[src/rtl/vt512_img_pkg.sv]
`default_nettype none
// ============================================================================
// Package     : vt512_img_pkg
// Description : Shared widths, coordinate type, reader FSM states and the
//               stream beat record for the 512x512 single-channel image path.
// Revision    : 1.0 - initial release
// ============================================================================
package vt512_img_pkg;

    localparam int DATA_WIDTH          = 8;
    localparam int MAX_IMAGE_SIZE      = 512;
    localparam int MAX_IMAGE_SIZE_LOG2 = 9;

    // One extra bit so the zero border ring (0 and MAX+1) is addressable.
    localparam int c_COORD_W    = MAX_IMAGE_SIZE_LOG2 + 1;
    localparam int c_FIFO_DEPTH = 4;
    localparam int c_FIFO_PTR_W = $clog2(c_FIFO_DEPTH);
    localparam int c_FIFO_CNT_W = c_FIFO_PTR_W + 1;

    typedef logic [c_COORD_W-1:0]  coord_t;
    typedef logic [DATA_WIDTH-1:0] pixel_t;

    typedef enum logic [1:0] {
        ST_IDLE  = 2'd0,
        ST_RUN   = 2'd1,
        ST_DRAIN = 2'd2
    } state_t;

    typedef struct packed {
        pixel_t data;
        coord_t x;
        coord_t y;
        logic   eol;
        logic   eof;
    } beat_t;

endpackage
`default_nettype wire

[src/rtl/image_raster_reader_if.sv]
`default_nettype none
// ============================================================================
// Interface   : image_raster_reader_if
// Description : Memory read port plus the outgoing pixel stream of the
//               raster reader. master = reader, slave = memory/sink side.
// Revision    : 1.0 - initial release
// ============================================================================
interface image_raster_reader_if;
    import vt512_img_pkg::*;

    logic   mem_we;
    coord_t mem_cell_x;
    coord_t mem_cell_y;
    pixel_t mem_data;

    logic   out_valid;
    logic   out_ready;
    pixel_t out_data;
    coord_t out_x;
    coord_t out_y;
    logic   out_eol;
    logic   out_eof;

    modport master (
        output mem_we, mem_cell_x, mem_cell_y,
        input  mem_data,
        output out_valid, out_data, out_x, out_y, out_eol, out_eof,
        input  out_ready
    );

    modport slave (
        input  mem_we, mem_cell_x, mem_cell_y,
        output mem_data,
        input  out_valid, out_data, out_x, out_y, out_eol, out_eof,
        output out_ready
    );

endinterface
`default_nettype wire

[src/rtl/image_raster_reader_stream_fifo.sv]
`default_nettype none
// ============================================================================
// Module      : stream_fifo
// Description : Small synchronous beat FIFO with occupancy output. The head
//               entry is presented combinationally and stays put until popped.
// Revision    : 1.0 - initial release
// ============================================================================
module stream_fifo
    import vt512_img_pkg::*;
(
    input  logic                    clk,
    input  logic                    rst_n,
    input  logic                    i_push,
    input  beat_t                   i_beat,
    input  logic                    i_pop,
    output logic                    o_valid,
    output beat_t                   o_beat,
    output logic [c_FIFO_CNT_W-1:0] o_count
);

    localparam logic [c_FIFO_CNT_W-1:0] c_FULL = c_FIFO_CNT_W'(c_FIFO_DEPTH);

    beat_t                   r_mem [c_FIFO_DEPTH];
    logic [c_FIFO_PTR_W-1:0] r_wr_ptr;
    logic [c_FIFO_PTR_W-1:0] r_rd_ptr;
    logic [c_FIFO_CNT_W-1:0] r_count;
    logic                    w_wr_en;
    logic                    w_rd_en;

    assign w_rd_en = i_pop && (r_count != '0);
    assign w_wr_en = i_push && ((r_count != c_FULL) || w_rd_en);

    assign o_valid = (r_count != '0);
    assign o_beat  = r_mem[r_rd_ptr];
    assign o_count = r_count;

    // Storage; cleared on reset so an idle head reads back as all zeros.
    always_ff @(posedge clk or negedge rst_n) begin
        if (!rst_n) begin
            for (int i = 0; i < c_FIFO_DEPTH; i++) begin
                r_mem[i] <= '0;
            end
        end else if (w_wr_en) begin
            r_mem[r_wr_ptr] <= i_beat;
        end
    end

    // Pointer and occupancy bookkeeping.
    always_ff @(posedge clk or negedge rst_n) begin
        if (!rst_n) begin
            r_wr_ptr <= '0;
            r_rd_ptr <= '0;
            r_count  <= '0;
        end else begin
            if (w_wr_en) r_wr_ptr <= r_wr_ptr + c_FIFO_PTR_W'(1);
            if (w_rd_en) r_rd_ptr <= r_rd_ptr + c_FIFO_PTR_W'(1);
            if (w_wr_en && !w_rd_en)      r_count <= r_count + c_FIFO_CNT_W'(1);
            else if (!w_wr_en && w_rd_en) r_count <= r_count - c_FIFO_CNT_W'(1);
        end
    end

endmodule
`default_nettype wire

[src/rtl/image_raster_reader.sv]
`default_nettype none
// ============================================================================
// Module      : image_raster_reader
// Description : Walks the padded pixel memory in raster order, hides the
//               one-cycle read latency and streams pixels with coordinates
//               and end-of-row/end-of-frame markers under credit control.
// Revision    : 1.0 - initial release
// ============================================================================
module image_raster_reader
    import vt512_img_pkg::*;
(
    input  logic                  clk,
    input  logic                  rst_n,
    input  logic                  start,
    input  coord_t                img_width,
    input  coord_t                img_height,
    input  logic                  pad_en,
    output logic                  busy,
    output logic                  done,
    output logic                  err,
    image_raster_reader_if.master bus
);

    localparam coord_t                c_MAX_DIM = coord_t'(MAX_IMAGE_SIZE);
    localparam coord_t                c_ONE     = coord_t'(1);
    localparam logic [c_FIFO_CNT_W:0] c_CREDITS = (c_FIFO_CNT_W+1)'(c_FIFO_DEPTH);

    state_t r_state, w_state_nxt;

    // Stage 0: the address currently on the memory port (r_x/r_y) and its tag.
    coord_t r_x, r_y;
    coord_t r_x_lo, r_x_hi, r_y_hi;
    logic   r_s0_vld, r_s0_eol, r_s0_eof;
    // Stage 1: tag aligned with mem_data.
    logic   r_s1_vld, r_s1_eol, r_s1_eof;
    coord_t r_s1_x, r_s1_y;
    logic   r_done, r_err;

    logic   w_start_ok, w_launch, w_advance, w_issue, w_frame_done;
    logic   w_at_eol, w_at_last, w_credit_ok, w_pop, w_fifo_valid;
    coord_t w_lo, w_cmd_x_hi, w_cmd_y_hi;
    coord_t w_nx, w_ny, w_nx_hi, w_ny_hi;
    logic [c_FIFO_CNT_W-1:0] w_fifo_count;
    logic [c_FIFO_CNT_W:0]   w_in_use;
    beat_t  w_push_beat, w_head;

    assign w_start_ok = (img_width  != '0) && (img_width  <= c_MAX_DIM) &&
                        (img_height != '0) && (img_height <= c_MAX_DIM);
    assign w_lo       = pad_en ? '0 : c_ONE;
    assign w_cmd_x_hi = pad_en ? img_width  + c_ONE : img_width;
    assign w_cmd_y_hi = pad_en ? img_height + c_ONE : img_height;

    assign w_at_eol   = (r_x == r_x_hi);
    assign w_at_last  = w_at_eol && (r_y == r_y_hi);

    // Every read in flight already owns a FIFO slot, so returned data never drops.
    assign w_in_use    = {1'b0, w_fifo_count} + {{c_FIFO_CNT_W{1'b0}}, r_s0_vld}
                                              + {{c_FIFO_CNT_W{1'b0}}, r_s1_vld};
    assign w_credit_ok = (w_in_use < c_CREDITS);
    assign w_pop       = w_fifo_valid && bus.out_ready;
    assign w_issue     = w_launch || w_advance;

    // Next-state and control decode.
    always_comb begin
        w_state_nxt  = r_state;
        w_launch     = 1'b0;
        w_advance    = 1'b0;
        w_frame_done = 1'b0;
        case (r_state)
            ST_IDLE: begin
                if (start && w_start_ok) begin
                    w_launch    = 1'b1;
                    w_state_nxt = ST_RUN;
                end
            end
            ST_RUN: begin
                if (w_at_last)        w_state_nxt = ST_DRAIN;
                else if (w_credit_ok) w_advance   = 1'b1;
            end
            ST_DRAIN: begin
                if (w_pop && w_head.eof) begin
                    w_frame_done = 1'b1;
                    w_state_nxt  = ST_IDLE;
                end
            end
            default: w_state_nxt = ST_IDLE;
        endcase
    end

    // Next raster address: first cell of the frame on launch, else step x then y.
    always_comb begin
        w_nx    = r_x;
        w_ny    = r_y;
        w_nx_hi = r_x_hi;
        w_ny_hi = r_y_hi;
        if (w_launch) begin
            w_nx    = w_lo;
            w_ny    = w_lo;
            w_nx_hi = w_cmd_x_hi;
            w_ny_hi = w_cmd_y_hi;
        end else if (w_at_eol) begin
            w_nx = r_x_lo;
            w_ny = r_y + c_ONE;
        end else begin
            w_nx = r_x + c_ONE;
        end
    end

    // FSM state register.
    always_ff @(posedge clk or negedge rst_n) begin
        if (!rst_n) r_state <= ST_IDLE;
        else        r_state <= w_state_nxt;
    end

    // Address generator and the two-stage tag pipeline matching read latency.
    always_ff @(posedge clk or negedge rst_n) begin
        if (!rst_n) begin
            r_x      <= '0;
            r_y      <= '0;
            r_x_lo   <= '0;
            r_x_hi   <= '0;
            r_y_hi   <= '0;
            r_s0_vld <= 1'b0;
            r_s0_eol <= 1'b0;
            r_s0_eof <= 1'b0;
            r_s1_vld <= 1'b0;
            r_s1_x   <= '0;
            r_s1_y   <= '0;
            r_s1_eol <= 1'b0;
            r_s1_eof <= 1'b0;
        end else begin
            if (w_launch) begin
                r_x_lo <= w_lo;
                r_x_hi <= w_cmd_x_hi;
                r_y_hi <= w_cmd_y_hi;
            end
            if (w_issue) begin
                r_x      <= w_nx;
                r_y      <= w_ny;
                r_s0_eol <= (w_nx == w_nx_hi);
                r_s0_eof <= (w_nx == w_nx_hi) && (w_ny == w_ny_hi);
            end
            r_s0_vld <= w_issue;
            r_s1_vld <= r_s0_vld;
            r_s1_x   <= r_x;
            r_s1_y   <= r_y;
            r_s1_eol <= r_s0_eol;
            r_s1_eof <= r_s0_eof;
        end
    end

    // One-cycle status pulses.
    always_ff @(posedge clk or negedge rst_n) begin
        if (!rst_n) begin
            r_done <= 1'b0;
            r_err  <= 1'b0;
        end else begin
            r_done <= w_frame_done;
            r_err  <= (r_state == ST_IDLE) && start && !w_start_ok;
        end
    end

    assign w_push_beat = {bus.mem_data, r_s1_x, r_s1_y, r_s1_eol, r_s1_eof};

    stream_fifo u_fifo (
        .clk     (clk),
        .rst_n   (rst_n),
        .i_push  (r_s1_vld),
        .i_beat  (w_push_beat),
        .i_pop   (w_pop),
        .o_valid (w_fifo_valid),
        .o_beat  (w_head),
        .o_count (w_fifo_count)
    );

    assign bus.mem_we     = 1'b0;
    assign bus.mem_cell_x = r_x;
    assign bus.mem_cell_y = r_y;
    assign bus.out_valid  = w_fifo_valid;
    assign bus.out_data   = w_head.data;
    assign bus.out_x      = w_head.x;
    assign bus.out_y      = w_head.y;
    assign bus.out_eol    = w_head.eol;
    assign bus.out_eof    = w_head.eof;

    assign busy = (r_state != ST_IDLE);
    assign done = r_done;
    assign err  = r_err;

endmodule
`default_nettype wire

[src/flat_wrapper.sv]
// flat-port wrapper written by rule: the top's interface ports become plain ports
module image_raster_reader_flat import vt512_img_pkg::*;
  (clk, rst_n, start, img_width, img_height, pad_en, busy, done, err, bus_mem_we, bus_mem_cell_x, bus_mem_cell_y, bus_mem_data, bus_out_valid, bus_out_data, bus_out_x, bus_out_y, bus_out_eol, bus_out_eof, bus_out_ready);
  image_raster_reader_if bus_i ();
  input  logic clk;
  input  logic rst_n;
  input  logic start;
  input  coord_t img_width;
  input  coord_t img_height;
  input  logic pad_en;
  output logic busy;
  output logic done;
  output logic err;
  output wire logic [$bits(bus_i.mem_we)-1:0] bus_mem_we;
  output wire logic [$bits(bus_i.mem_cell_x)-1:0] bus_mem_cell_x;
  output wire logic [$bits(bus_i.mem_cell_y)-1:0] bus_mem_cell_y;
  input wire logic [$bits(bus_i.mem_data)-1:0] bus_mem_data;
  output wire logic [$bits(bus_i.out_valid)-1:0] bus_out_valid;
  output wire logic [$bits(bus_i.out_data)-1:0] bus_out_data;
  output wire logic [$bits(bus_i.out_x)-1:0] bus_out_x;
  output wire logic [$bits(bus_i.out_y)-1:0] bus_out_y;
  output wire logic [$bits(bus_i.out_eol)-1:0] bus_out_eol;
  output wire logic [$bits(bus_i.out_eof)-1:0] bus_out_eof;
  input wire logic [$bits(bus_i.out_ready)-1:0] bus_out_ready;
  assign bus_mem_we = bus_i.mem_we;
  assign bus_mem_cell_x = bus_i.mem_cell_x;
  assign bus_mem_cell_y = bus_i.mem_cell_y;
  assign bus_i.mem_data = bus_mem_data;
  assign bus_out_valid = bus_i.out_valid;
  assign bus_out_data = bus_i.out_data;
  assign bus_out_x = bus_i.out_x;
  assign bus_out_y = bus_i.out_y;
  assign bus_out_eol = bus_i.out_eol;
  assign bus_out_eof = bus_i.out_eof;
  assign bus_i.out_ready = bus_out_ready;
  image_raster_reader u_core (.clk(clk), .rst_n(rst_n), .start(start), .img_width(img_width), .img_height(img_height), .pad_en(pad_en), .busy(busy), .done(done), .err(err), .bus(bus_i));
endmodule
[config.mk]
export PLATFORM = ihp-sg13g2
export DESIGN_NAME = image_raster_reader_flat
export DESIGN_NICKNAME = d
export VERILOG_FILES = /design/src/rtl/vt512_img_pkg.sv /design/src/rtl/image_raster_reader_if.sv /design/src/rtl/image_raster_reader_stream_fifo.sv /design/src/rtl/image_raster_reader.sv /design/src/flat_wrapper.sv
export SDC_FILE = /design/constraint.sdc
export NUM_CORES = 1
export LEC_CHECK = 0
export BUFFER_PORTS_ARGS = -buffer_cell sg13g2_buf_2
export CORE_MARGIN = 24
export CORE_UTILIZATION = 50
export CTS_CLUSTER_SIZE = 7
export DETAILED_ROUTE_END_ITERATION = 7
export PLACE_DENSITY = 0.76
export REMOVE_ABC_BUFFERS = 1
export SLEW_MARGIN = 20
export SYNTH_ARGS = -nofsm -noshare
export SYNTH_HDL_FRONTEND = slang
export SYNTH_HIERARCHICAL = 1
export SYNTH_SLANG_ARGS = --single-unit
[constraint.sdc]
create_clock -name clk -period 4.2 [get_ports clk]
set_input_delay 0.21 -clock clk [delete_from_list [all_inputs] [get_ports clk]]
set_output_delay 0.21 -clock clk [all_outputs]
set_load 0.02 [all_outputs]
==> results of run 1 <==
==> kinds of logic (layout without fill, tap and decap cells) <==
kind of cell | Yosys count | count (layout) | synth area share
mux | 156 | 156 | 0.189
simple gates | 206 | 206 | 0.103
other cells | 1 | 1 | 0.000399
compound gates | 82 | 82 | 0.0463
flops | 198 | 198 | 0.534
buf+inv | 81 | 243 | 0.0665
xor+xnor | 77 | 77 | 0.0615
==> layout make-up <==
type,count,share of cell area
Clock inverter,6,0.00163
Multi-Input combinational cell,521,0.362
Sequential cell,198,0.484
Inverter,18,0.00488
Timing Repair Buffer,170,0.0725
Tie cell,1,0.000362
Clock buffer,49,0.0750
==> registers in the layout, summed over array words and instances (netlist names), 2 cells and up <==
| register | count |
|---|---|
| u_core/r_x_hi | 10 |
| u_core/bus.mem_cell_y | 10 |
| u_core/r_s1_y | 10 |
| u_core/u_fifo/r_mem | 120 |
| u_core/r_y_hi | 10 |
| u_core/r_s1_x | 10 |
| u_core/u_fifo/o_count | 3 |
| u_core/bus.mem_cell_x | 10 |
| u_core/u_fifo/r_wr_ptr | 2 |
| u_core/r_state | 2 |
| u_core/u_fifo/r_rd_ptr | 2 |
==> layout by cell type, fill, tap and decap left out, types with 10 or more instances in the layout <==
master | Yosys | final
inv_1 | 18 | 24
mux4_1 | 30 | 30
xnor2_1 | 49 | 49
a21oi_1 | 20 | 20
nor3_1 | 14 | 14
nand2_1 | 47 | 47
o21ai_1 | 33 | 33
buf_1 | 17 | 77
a21o_1 | 13 | 13
buf_16 | 10 | 16
a22oi_1 | 10 | 10
buf_8 | 12 | 33
xor2_1 | 28 | 28
buf_2 | 18 | 86
nand4_1 | 14 | 14
nor2_1 | 50 | 50
dfrbpq_1 | 198 | 198
nand3_1 | 20 | 20
mux2_1 | 126 | 126
==> metal layers <==
metal | GRT usage | vias up | share of wire
Metal1 | - | 3334 | -
Metal2 | 0.170 | 2982 | 0.53
Metal3 | 0.114 | 97 | 0.45
Metal4 | 0 | 2 | 0.021
Metal5 | 0 | - | 0.00056
==> worst paths after layout <==
check / from / end / slack (ns) / cells after the start
worst max-delay path: u_core/bus.mem_cell_x[7] / u_core/r_s0_eof / 1.71 / 10
worst min-delay path: bus_mem_data[4] / u_core/u_fifo/r_mem[26] / 0.05 / 2
worst max register to register: u_core/bus.mem_cell_x[7] / u_core/r_s0_eof / 1.71 / 10
worst min register to register: u_core/r_s0_eol / u_core/r_s1_eol / 0.18 / 0
max in group asynchronous: rst_n / u_core/u_fifo/r_mem[43] / 2.88 / 6
min in group asynchronous: rst_n / u_core/r_y_hi[7] / 0.07 / 1
==> metrics by stage <==
step	area, um^2	total power (uW)
2_1_floorplan	17100	5480
3_3_place_gp	18400	6090
3_5_place_dp	18400	6130
4_1_cts	20000	7830
5_1_grt	20100	8130
6_report	20100	7790
==> repair_timing <==
item | 4_1_cts | 5_1_grt
setup buffers | 0 | 0
endpoints found under the hold margin | 1 | 19
hold buffers | 1 | 6
resized for setup | 0 | 0
==> where the power goes <==
| part | switching (uW) | internal, uW |
|---|---|---|
| clock network | 555 | 1130 |
| logic | 1030 | 1210 |
| registers | 339 | 3530 |
==> results.tsv, run 1 <==
metric	value	unit
outcome	complete, but fails checks	
violations	max-fanout violations	
via_count	6415	
antenna_found_initial	0	
cts_tree	done	
overflow	0	
h-tree-depth	5	
io_pins	88	
max_freq	402	MHz
yosysMostFrequentCell	dfrbpq_1	
synth_cell_types	38	
wl_metal3	13500	um
synth_flop_cell	dfrbpq_1	
antenna_left	0	
dr.pass1.iters	4	
yosys.area.top_type	dfrbpq_1	
ir_drop	4.73	mV
hold-worst-slack	0.0500	ns
fillers	1725	
path_buf_inv	2	
crit_path_max_incr_delay	0.46	ns
drc	0	
viasPerCell	6.66	
worst_path_max_delay_cell	nor3_1	
dp_slack	1.79	ns
tns	0	ns
setup_violations	0	
relSlewSlack	0.786	
grt_pass1_vias	6818	
synthDominantCellAreaShare	0.534	
cts_buffers	49	
grt_pass1_wl	47000	um
critPathArrivalTime	2.73	ns
gp_congestion	0.528	
crit_path_frequent_cell	buf_1	
yosys_warnings	5	
postRouteWirelength	30300	um
cts_root_buf	buf_8	
wl_metal2	16100	um
syn_area	18200	um^2
power.density	388	nW/um^2
syn-mean-instance-area	22.7	um^2
fin_ws	1.71	ns
ys_seq_area_frac	0.534	
grt_usage	0.0694	
regArea	9700	um^2
clk_pin_slew	0.03	ns
grt_max_degree	17	
worstSetupStartpointType	flop	
end_kind	flop	
detailed_place_hpwl	22800	um
nNetsFinal	992	
metal4WireLength	628	um
maxCapViolCount	0	
path_class	flop to flop	
die_w	239	um
num_antenna_cells	0	
crit_family	simple AND/OR/NAND/NOR gates	
fin_crit	2.49	ns
drv_fanout	1	
finalHoldViolCount	0	
drtIter0Drc	289	
area_delta_synth_final	10.3	%
worstPathCellList	xnor2_1 -> nand4_1 -> nor3_1 -> buf_1 -> buf_1 -> nor2_1 -> xor2_1 -> or4_1 -> a221oi_1 -> a21o_1	
insertion_delay	0.39	ns
min_period_over_period	0.593	
final_max_slew_viol_count	0	
syn_inst	801	
drive_gt1_frac	0.153	
required	4.44	ns
die_area	57000	um^2
leakage	1.10	uW
cts_num_sinks	198	
skew	0.0352	ns
core_area	35300	um^2
path_max_fanout	7	
rsz0062_at_grt	no	
hold_class	input port to flop	
clockBufferDepth	3	
ys_ff_latch	198	
wire_per_inst	31.5	um
synth.area.top_cells	dfrbpq_1, mux2_1, mux4_1	
fin_cells	963	
tap_cells	0	
place_inst	901	
die_h	239	um
start_util	0.515	
final_core_util	0.568	
std_cell_rows	49	
tightest_slew	0.537	ns
portBuffers	86	
yosys-top-cells-count	dfrbpq_1, mux2_1, nor2_1	
multiInputGateArea	7260	um^2
Power figures use the tool's default switching activity.
==> inputs of run 2 (changes only) <==
--- a/config.mk
+++ b/config.mk
@@ -10,7 +10,7 @@
 export CORE_UTILIZATION = 50
 export CTS_CLUSTER_SIZE = 7
 export DETAILED_ROUTE_END_ITERATION = 7
-export PLACE_DENSITY = 0.76
+export PLACE_DENSITY = 0.78
 export REMOVE_ABC_BUFFERS = 1
 export SLEW_MARGIN = 20
 export SYNTH_ARGS = -nofsm -noshare
==> constraint.sdc (replaced) <==
create_clock -name clk -period 2.2 [get_ports clk]
set_input_delay 0.11 -clock clk [delete_from_list [all_inputs] [get_ports clk]]
set_output_delay 0.11 -clock clk [all_outputs]
set_load 0.02 [all_outputs]
==> results.tsv, run 2 (synthesis gave the netlist of run 1 again) <==
metric	value	unit	change
outcome	complete, but fails checks		unchanged
violations	max-fanout violations		unchanged
setup_violations	0		unchanged
relSlewSlack	0.849		was 0.786
seqPwrFrac	0.499		was 0.496
wire_per_inst	30.9	um	was 31.5 um
required	2.47	ns	was 4.44 ns
worstSetupStartpointType	flop		unchanged
pwr-share-comb	0.284		was 0.287
cts_buffers	49		unchanged
grt_max_degree	17		unchanged
nNetsFinal	1026		was 992
drc	0		unchanged
p_sw	3670	uW	was 1920 uW
postRouteWirelength	30800	um	was 30300 um
r2r_slack	0.30	ns	was 1.71 ns
clockBufferDepth	3		unchanged
maxCapViolCount	0		unchanged
largest_register_ffs	120		unchanged
gp_congestion	0.518		was 0.528
mostFrequentLayoutCells	dfrbpq_1, mux2_1, buf_2		unchanged
viasPerCell	6.54		was 6.66
finalHoldViolCount	0		unchanged
final_max_slew_viol_count	0		unchanged
swShare	0.246		about the same
place_area	18500	um^2	was 18400 um^2
final_common_cell	dfrbpq_1		unchanged
p_int	11200	uW	was 5870 uW
metal4WireLength	391	um	was 628 um
p_clk_frac	0.217		about the same
ctsHoldBuffers	21		was 1
critPathArrivalTime	2.17	ns	was 2.73 ns
fin_crit	1.90	ns	was 2.49 ns
wl_metal3	14000	um	was 13500 um
detailed_place_hpwl	22700	um	was 22800 um
tightest_slew	0.377	ns	was 0.537 ns
reg2reg_to	u_core/r_s0_eof		unchanged
core_area	35300	um^2	unchanged
die_w	239	um	unchanged
grt_pass1_vias	6899		was 6818
die_area	57000	um^2	unchanged
antenna_left	0		unchanged
drtIter0Drc	319		was 289
wl_metal2	16400	um	was 16100 um
critPathCapture	u_core/r_s0_eof		unchanged
hold-worst-slack	0.0369	ns	was 0.0500 ns
h-tree-depth	5		unchanged
start_util	0.515		unchanged
reg2reg_from	u_core/bus.mem_cell_x[7]		unchanged
path_class	flop to flop		unchanged
std_cell_rows	49		unchanged
power.density	727	nW/um^2	was 388 nW/um^2
drv_fanout	1		unchanged
final_core_util	0.581		was 0.568
hold_class	input port to flop		unchanged
min_period_over_period	0.864		was 0.593
die_h	239	um	unchanged
design_area	20500	um^2	was 20100 um^2
tap_cells	0		unchanged
path_max_fanout	6		was 7
grt_pass1_wl	47700	um	was 47000 um
end_kind	flop		unchanged
largest-register	u_core/u_fifo/r_mem		unchanged
drive_gt1_frac	0.151		was 0.153
num_antenna_cells	0		unchanged
insertion_delay	0.38	ns	was 0.39 ns
area_delta_synth_final	12.8	%	was 10.3%
clk_pin_slew	0.03	ns	about the same
max_freq	526	MHz	was 402 MHz
overflow	0		unchanged
io_pins	88		unchanged
cts_tree	done		unchanged
cts_num_sinks	198		unchanged
cts_setup_buffers	0		unchanged
rsz0062_at_grt	no		unchanged
ir_drop	13.6	mV	was 4.73 mV
critPathLaunch	u_core/bus.mem_cell_x[7]		unchanged
cts-resized-gates	0		unchanged
skew	0.0210	ns	was 0.0352 ns
dr.pass1.iters	4		unchanged
r2r_cells	10		unchanged
cts_root_buf	buf_8		unchanged
leakage	1.09	uW	was 1.10 uW
portBuffers	86		unchanged
antenna_found_initial	0		unchanged
via_count	6519		was 6415
grt_usage	0.0708		was 0.0694
[run 2: changes by cell type in the layout (fill, tap and decap cells not counted)]
cell,change
buf_4,+1
buf_1,+9
buf_2,+3
dlygate4sd3_1,+21
[run 2: area by class of cell]
class                           count  area, um^2
Fill cell                        1689       14800
Timing Repair Buffer              204        1900
Clock inverter                      6        32.7
Clock buffer                       49        1500
Multi-Input combinational cell    521        7260
Inverter                           18        98.0
Tie cell                            1        7.26
Sequential cell                   198        9700
[run 2: metrics by stage]
step / TNS [ns] / cells / worst slack [ns] / total power (uW)
finish: 0 / 997 / 0.299 / 14900
floorplan: -9.52 / 738 / -0.304 / 10500
CTS: 0 / 990 / 0.345 / 15000
global route: 0 / 997 / 0.0662 / 15600
detailed placement: 0 / 914 / 0.362 / 11700
global placement: 0 / 914 / 0.468 / 11600
[run 2: critical path, stage by stage, from the launching register on]
cell and delay, ns:
dfrbpq_1 0.24, xnor2_1 0.14, nand4_1 0.22, nor3_1 0.19, buf_1 0.18, buf_1 0.15
nor2_1 0.07, xnor2_1 0.09, nand3_1 0.11, a221oi_1 0.24, a21o_1 0.16
[run 2: worst min-delay path by stage]
stage | slack [ns] | start | endpoint | cells after the start
finish | 0.04 | img_width[2] | u_core/r_x_hi[2] | 3
CTS | 0.003 | pad_en | u_core/r_y_hi[0] | 3
global placement | 0.21 | u_core/r_s0_eol | u_core/r_s1_eol | 0
global route | 0.01 | bus_out_ready | u_core/u_fifo/r_rd_ptr[0] | 4
floorplan | 0.19 | start | u_core/err | 2
detailed placement | 0.21 | u_core/r_s0_eol | u_core/r_s1_eol | 0
[run 2: power groups by stage]
| stage | logic (uW) | registers [uW] | clock network [uW] |
|---|---|---|---|
| after floorplan | 3030 | 7430 | 0 |
| after global placement | 4170 | 7450 | 0 |
| after detailed placement | 4230 | 7480 | 0 |
| after CTS | 4280 | 7450 | 3260 |
| after global routing | 4590 | 7570 | 3420 |
| final | 4240 | 7440 | 3240 |
[run 2: layer usage]
layer,part of all wire,global-route usage,vias to the layer above
Metal5,0,0,-
Metal2,0.53,0.170,3036
Metal4,0.013,0,0
Metal3,0.46,0.118,82
Metal1,-,-,3401
==> inputs of run 3 (changes only) <==
--- a/config.mk
+++ b/config.mk
@@ -10,6 +10,7 @@
 export CORE_UTILIZATION = 50
 export CTS_CLUSTER_SIZE = 7
 export DETAILED_ROUTE_END_ITERATION = 7
+export GPL_TIMING_DRIVEN = 0
 export PLACE_DENSITY = 0.78
 export REMOVE_ABC_BUFFERS = 1
 export SLEW_MARGIN = 20
==> results.tsv, run 3 (synthesis gave the netlist of run 1 again) <==
metric	value	unit	change
fin_crit	2.08	ns	was 1.90 ns
regArea	9700	um^2	unchanged
use_metal2	0.182		was 0.170
wl_metal3	14500	um	was 14000 um
drive_gt1_frac	0.163		was 0.151
num_antenna_cells	0		unchanged
hold_class	input port to flop		unchanged
io_pins	88		unchanged
final_core_util	0.578		was 0.581
relSlewSlack	0.813		was 0.849
std_cell_rows	49		unchanged
tightest_slew	0.469	ns	was 0.377 ns
end_kind	flop		unchanged
path_max_fanout	8		was 6
multiInputGateArea	7270	um^2	was 7260 um^2
fin_cells	993		was 997
crit_path_frequent_cell	buf_1		
grt_pass1_wl	49100	um	was 47700 um
finalHoldViolCount	0		unchanged
metal4WireLength	634	um	was 391 um
min_period_over_period	0.945		was 0.864
drc	0		unchanged
core_area	35300	um^2	unchanged
cts_root_buf	buf_8		unchanged
via_count	6644		was 6519
critPathCapture	u_core/u_fifo/r_mem[33]		was u_core/r_s0_eof
final_max_slew_viol_count	0		unchanged
r2r_cells	10		unchanged
clockBufferDepth	3		unchanged
path_class	flop to flop		unchanged
r2r_slack	0.12	ns	was 0.30 ns
viasPerCell	6.69		was 6.54
violations	max-fanout violations		unchanged
min_from	img_height[8]		was img_width[2]
cts_num_sinks	198		unchanged
largest-register	u_core/u_fifo/r_mem		unchanged
reg2reg_from	u_core/u_fifo/o_count[0]		was u_core/bus.mem_cell_x[7]
grt_use_metal4	0		unchanged
rsz0062_at_grt	no		unchanged
tap_cells	0		unchanged
area_delta_synth_final	12.3	%	was 12.8%
insertion_delay	0.38	ns	about the same
grt_pass1_vias	6892		was 6899
critPathArrivalTime	2.32	ns	was 2.17 ns
worst_path_max_delay_cell	buf_1		was dfrbpq_1
reg2reg_to	u_core/u_fifo/r_mem[33]		was u_core/r_s0_eof
worstPathCellList	nor2_2 -> nand2b_1 -> and2_1 -> buf_1 -> nor2b_2 -> nand2_2 -> and4_1 -> buf_1 -> buf_2 -> mux2_1		was xnor2_1 -> nand4_1 -> nor3_1 -> buf_1 -> buf_1 -> nor2_1 -> xnor2_1 -> nand3_1 -> a221oi_1 -> a21o_1
worstSetupStartpointType	flop		unchanged
detailed_place_hpwl	23600	um	was 22700 um
fillers	1725		was 1689
nNetsFinal	1022		was 1026
place_inst	914		unchanged
wire_per_inst	32.4	um	was 30.9 um
antenna_left	0		unchanged
crit_path_max_incr_delay	0.30	ns	was 0.24 ns
setup_violations	0		unchanged
overflow	0		unchanged
maxCapViolCount	0		unchanged
die_area	57000	um^2	unchanged
leakage	1.09	uW	about the same
grt_util_metal3	0.118		about the same
h-tree-depth	5		unchanged
gr-max-usage-layer	Metal2		unchanged
critPathLaunch	u_core/u_fifo/o_count[0]		was u_core/bus.mem_cell_x[7]
gp_congestion	0.514		was 0.518
die_h	239	um	unchanged
design_area	20400	um^2	was 20500 um^2
required	2.44	ns	was 2.47 ns
place_area	18500	um^2	about the same
ir_drop	9.55	mV	was 13.6 mV
skew	0.0184	ns	was 0.0210 ns
start_util	0.515		unchanged
wl_metal2	17100	um	was 16400 um
grt_max_degree	17		unchanged
drtIter0Drc	366		was 319
outcome	complete, but fails checks		unchanged
final_common_cell	dfrbpq_1		unchanged
largest_register_ffs	120		unchanged
postRouteWirelength	32200	um	was 30800 um
die_w	239	um	unchanged
clk_pin_slew	0.03	ns	about the same
power.density	734	nW/um^2	was 727 nW/um^2
grt_usage	0.0733		was 0.0708
max_freq	481	MHz	was 526 MHz
dr.pass1.iters	4		unchanged
antenna_found_initial	0		unchanged
cts_buffers	49		unchanged
cts_tree	done		unchanged
mostFrequentLayoutCells	dfrbpq_1, mux2_1, buf_2		unchanged
drv_fanout	1		unchanged
portBuffers	86		unchanged
run 3: worst max-delay path: cells and delay by family, from the launching register on:
kind	cells	cell delay [ns]
buffers and inverters	3	0.74
DFF	1	0.27
muxes	1	0.20
and+or+nand+nor	6	0.74
run 3: how the worst min path moves through the flow:
| stage | slack [ns] | depth (start not counted) | to |
|---|---|---|---|
| finish | 0.02 | 4 | u_core/r_y_hi[8] |
| global placement | 0.20 | 0 | u_core/r_s1_eof |
| floorplan | 0.19 | 2 | u_core/err |
| detailed placement | 0.20 | 0 | u_core/r_s1_y[8] |
| CTS | 0.0009 | 4 | u_core/r_y_hi[8] |
| global route | 0.03 | 3 | u_core/r_x_hi[9] |
run 3: report_power, final:
| group | switching, uW | internal, uW |
|---|---|---|
| Combinational | 2030 | 2350 |
| Clock | 1070 | 2170 |
| Sequential | 631 | 6730 |
run 3: layer usage:
layer,up-vias,part of all wire
Metal2,3110,0.53
Metal3,125,0.45
Metal4,0,0.020
Metal5,-,0
Metal1,3409,-
run 3: area by class of cell:
| cell class | instances | area share |
|---|---|---|
| Tie cell | 1 | 0.000355 |
| Clock inverter | 6 | 0.00160 |
| Timing Repair Buffer | 200 | 0.0884 |
| Multi-Input combinational cell | 521 | 0.356 |
| Clock buffer | 49 | 0.0737 |
| Sequential cell | 198 | 0.475 |
| Inverter | 18 | 0.00480 |
run 3: metrics by stage:
step           hold WS [ns]  setup TNS (ns)  setup WS, ns  total power [uW]
6_report             0.0223               0         0.122             15000
5_1_grt              0.0284               0       0.00243             15600
4_1_cts            0.000893               0       0.00478             15100
3_5_place_dp          0.204           -1.83        -0.229             11800
3_3_place_gp          0.199         -143.18         -1.28             11800
2_1_floorplan         0.192           -9.52        -0.304             10500
run 3: repair_timing:
action | CTS | global route
gates cloned | 0 | 0
setup buffers | 3 | 2
pin swaps | 2 | 3
hold buffers | 19 | 0
gates resized for setup | 0 | 13
endpoints found under the setup margin | 13 | 67
endpoints found under the hold margin | 43 | 0
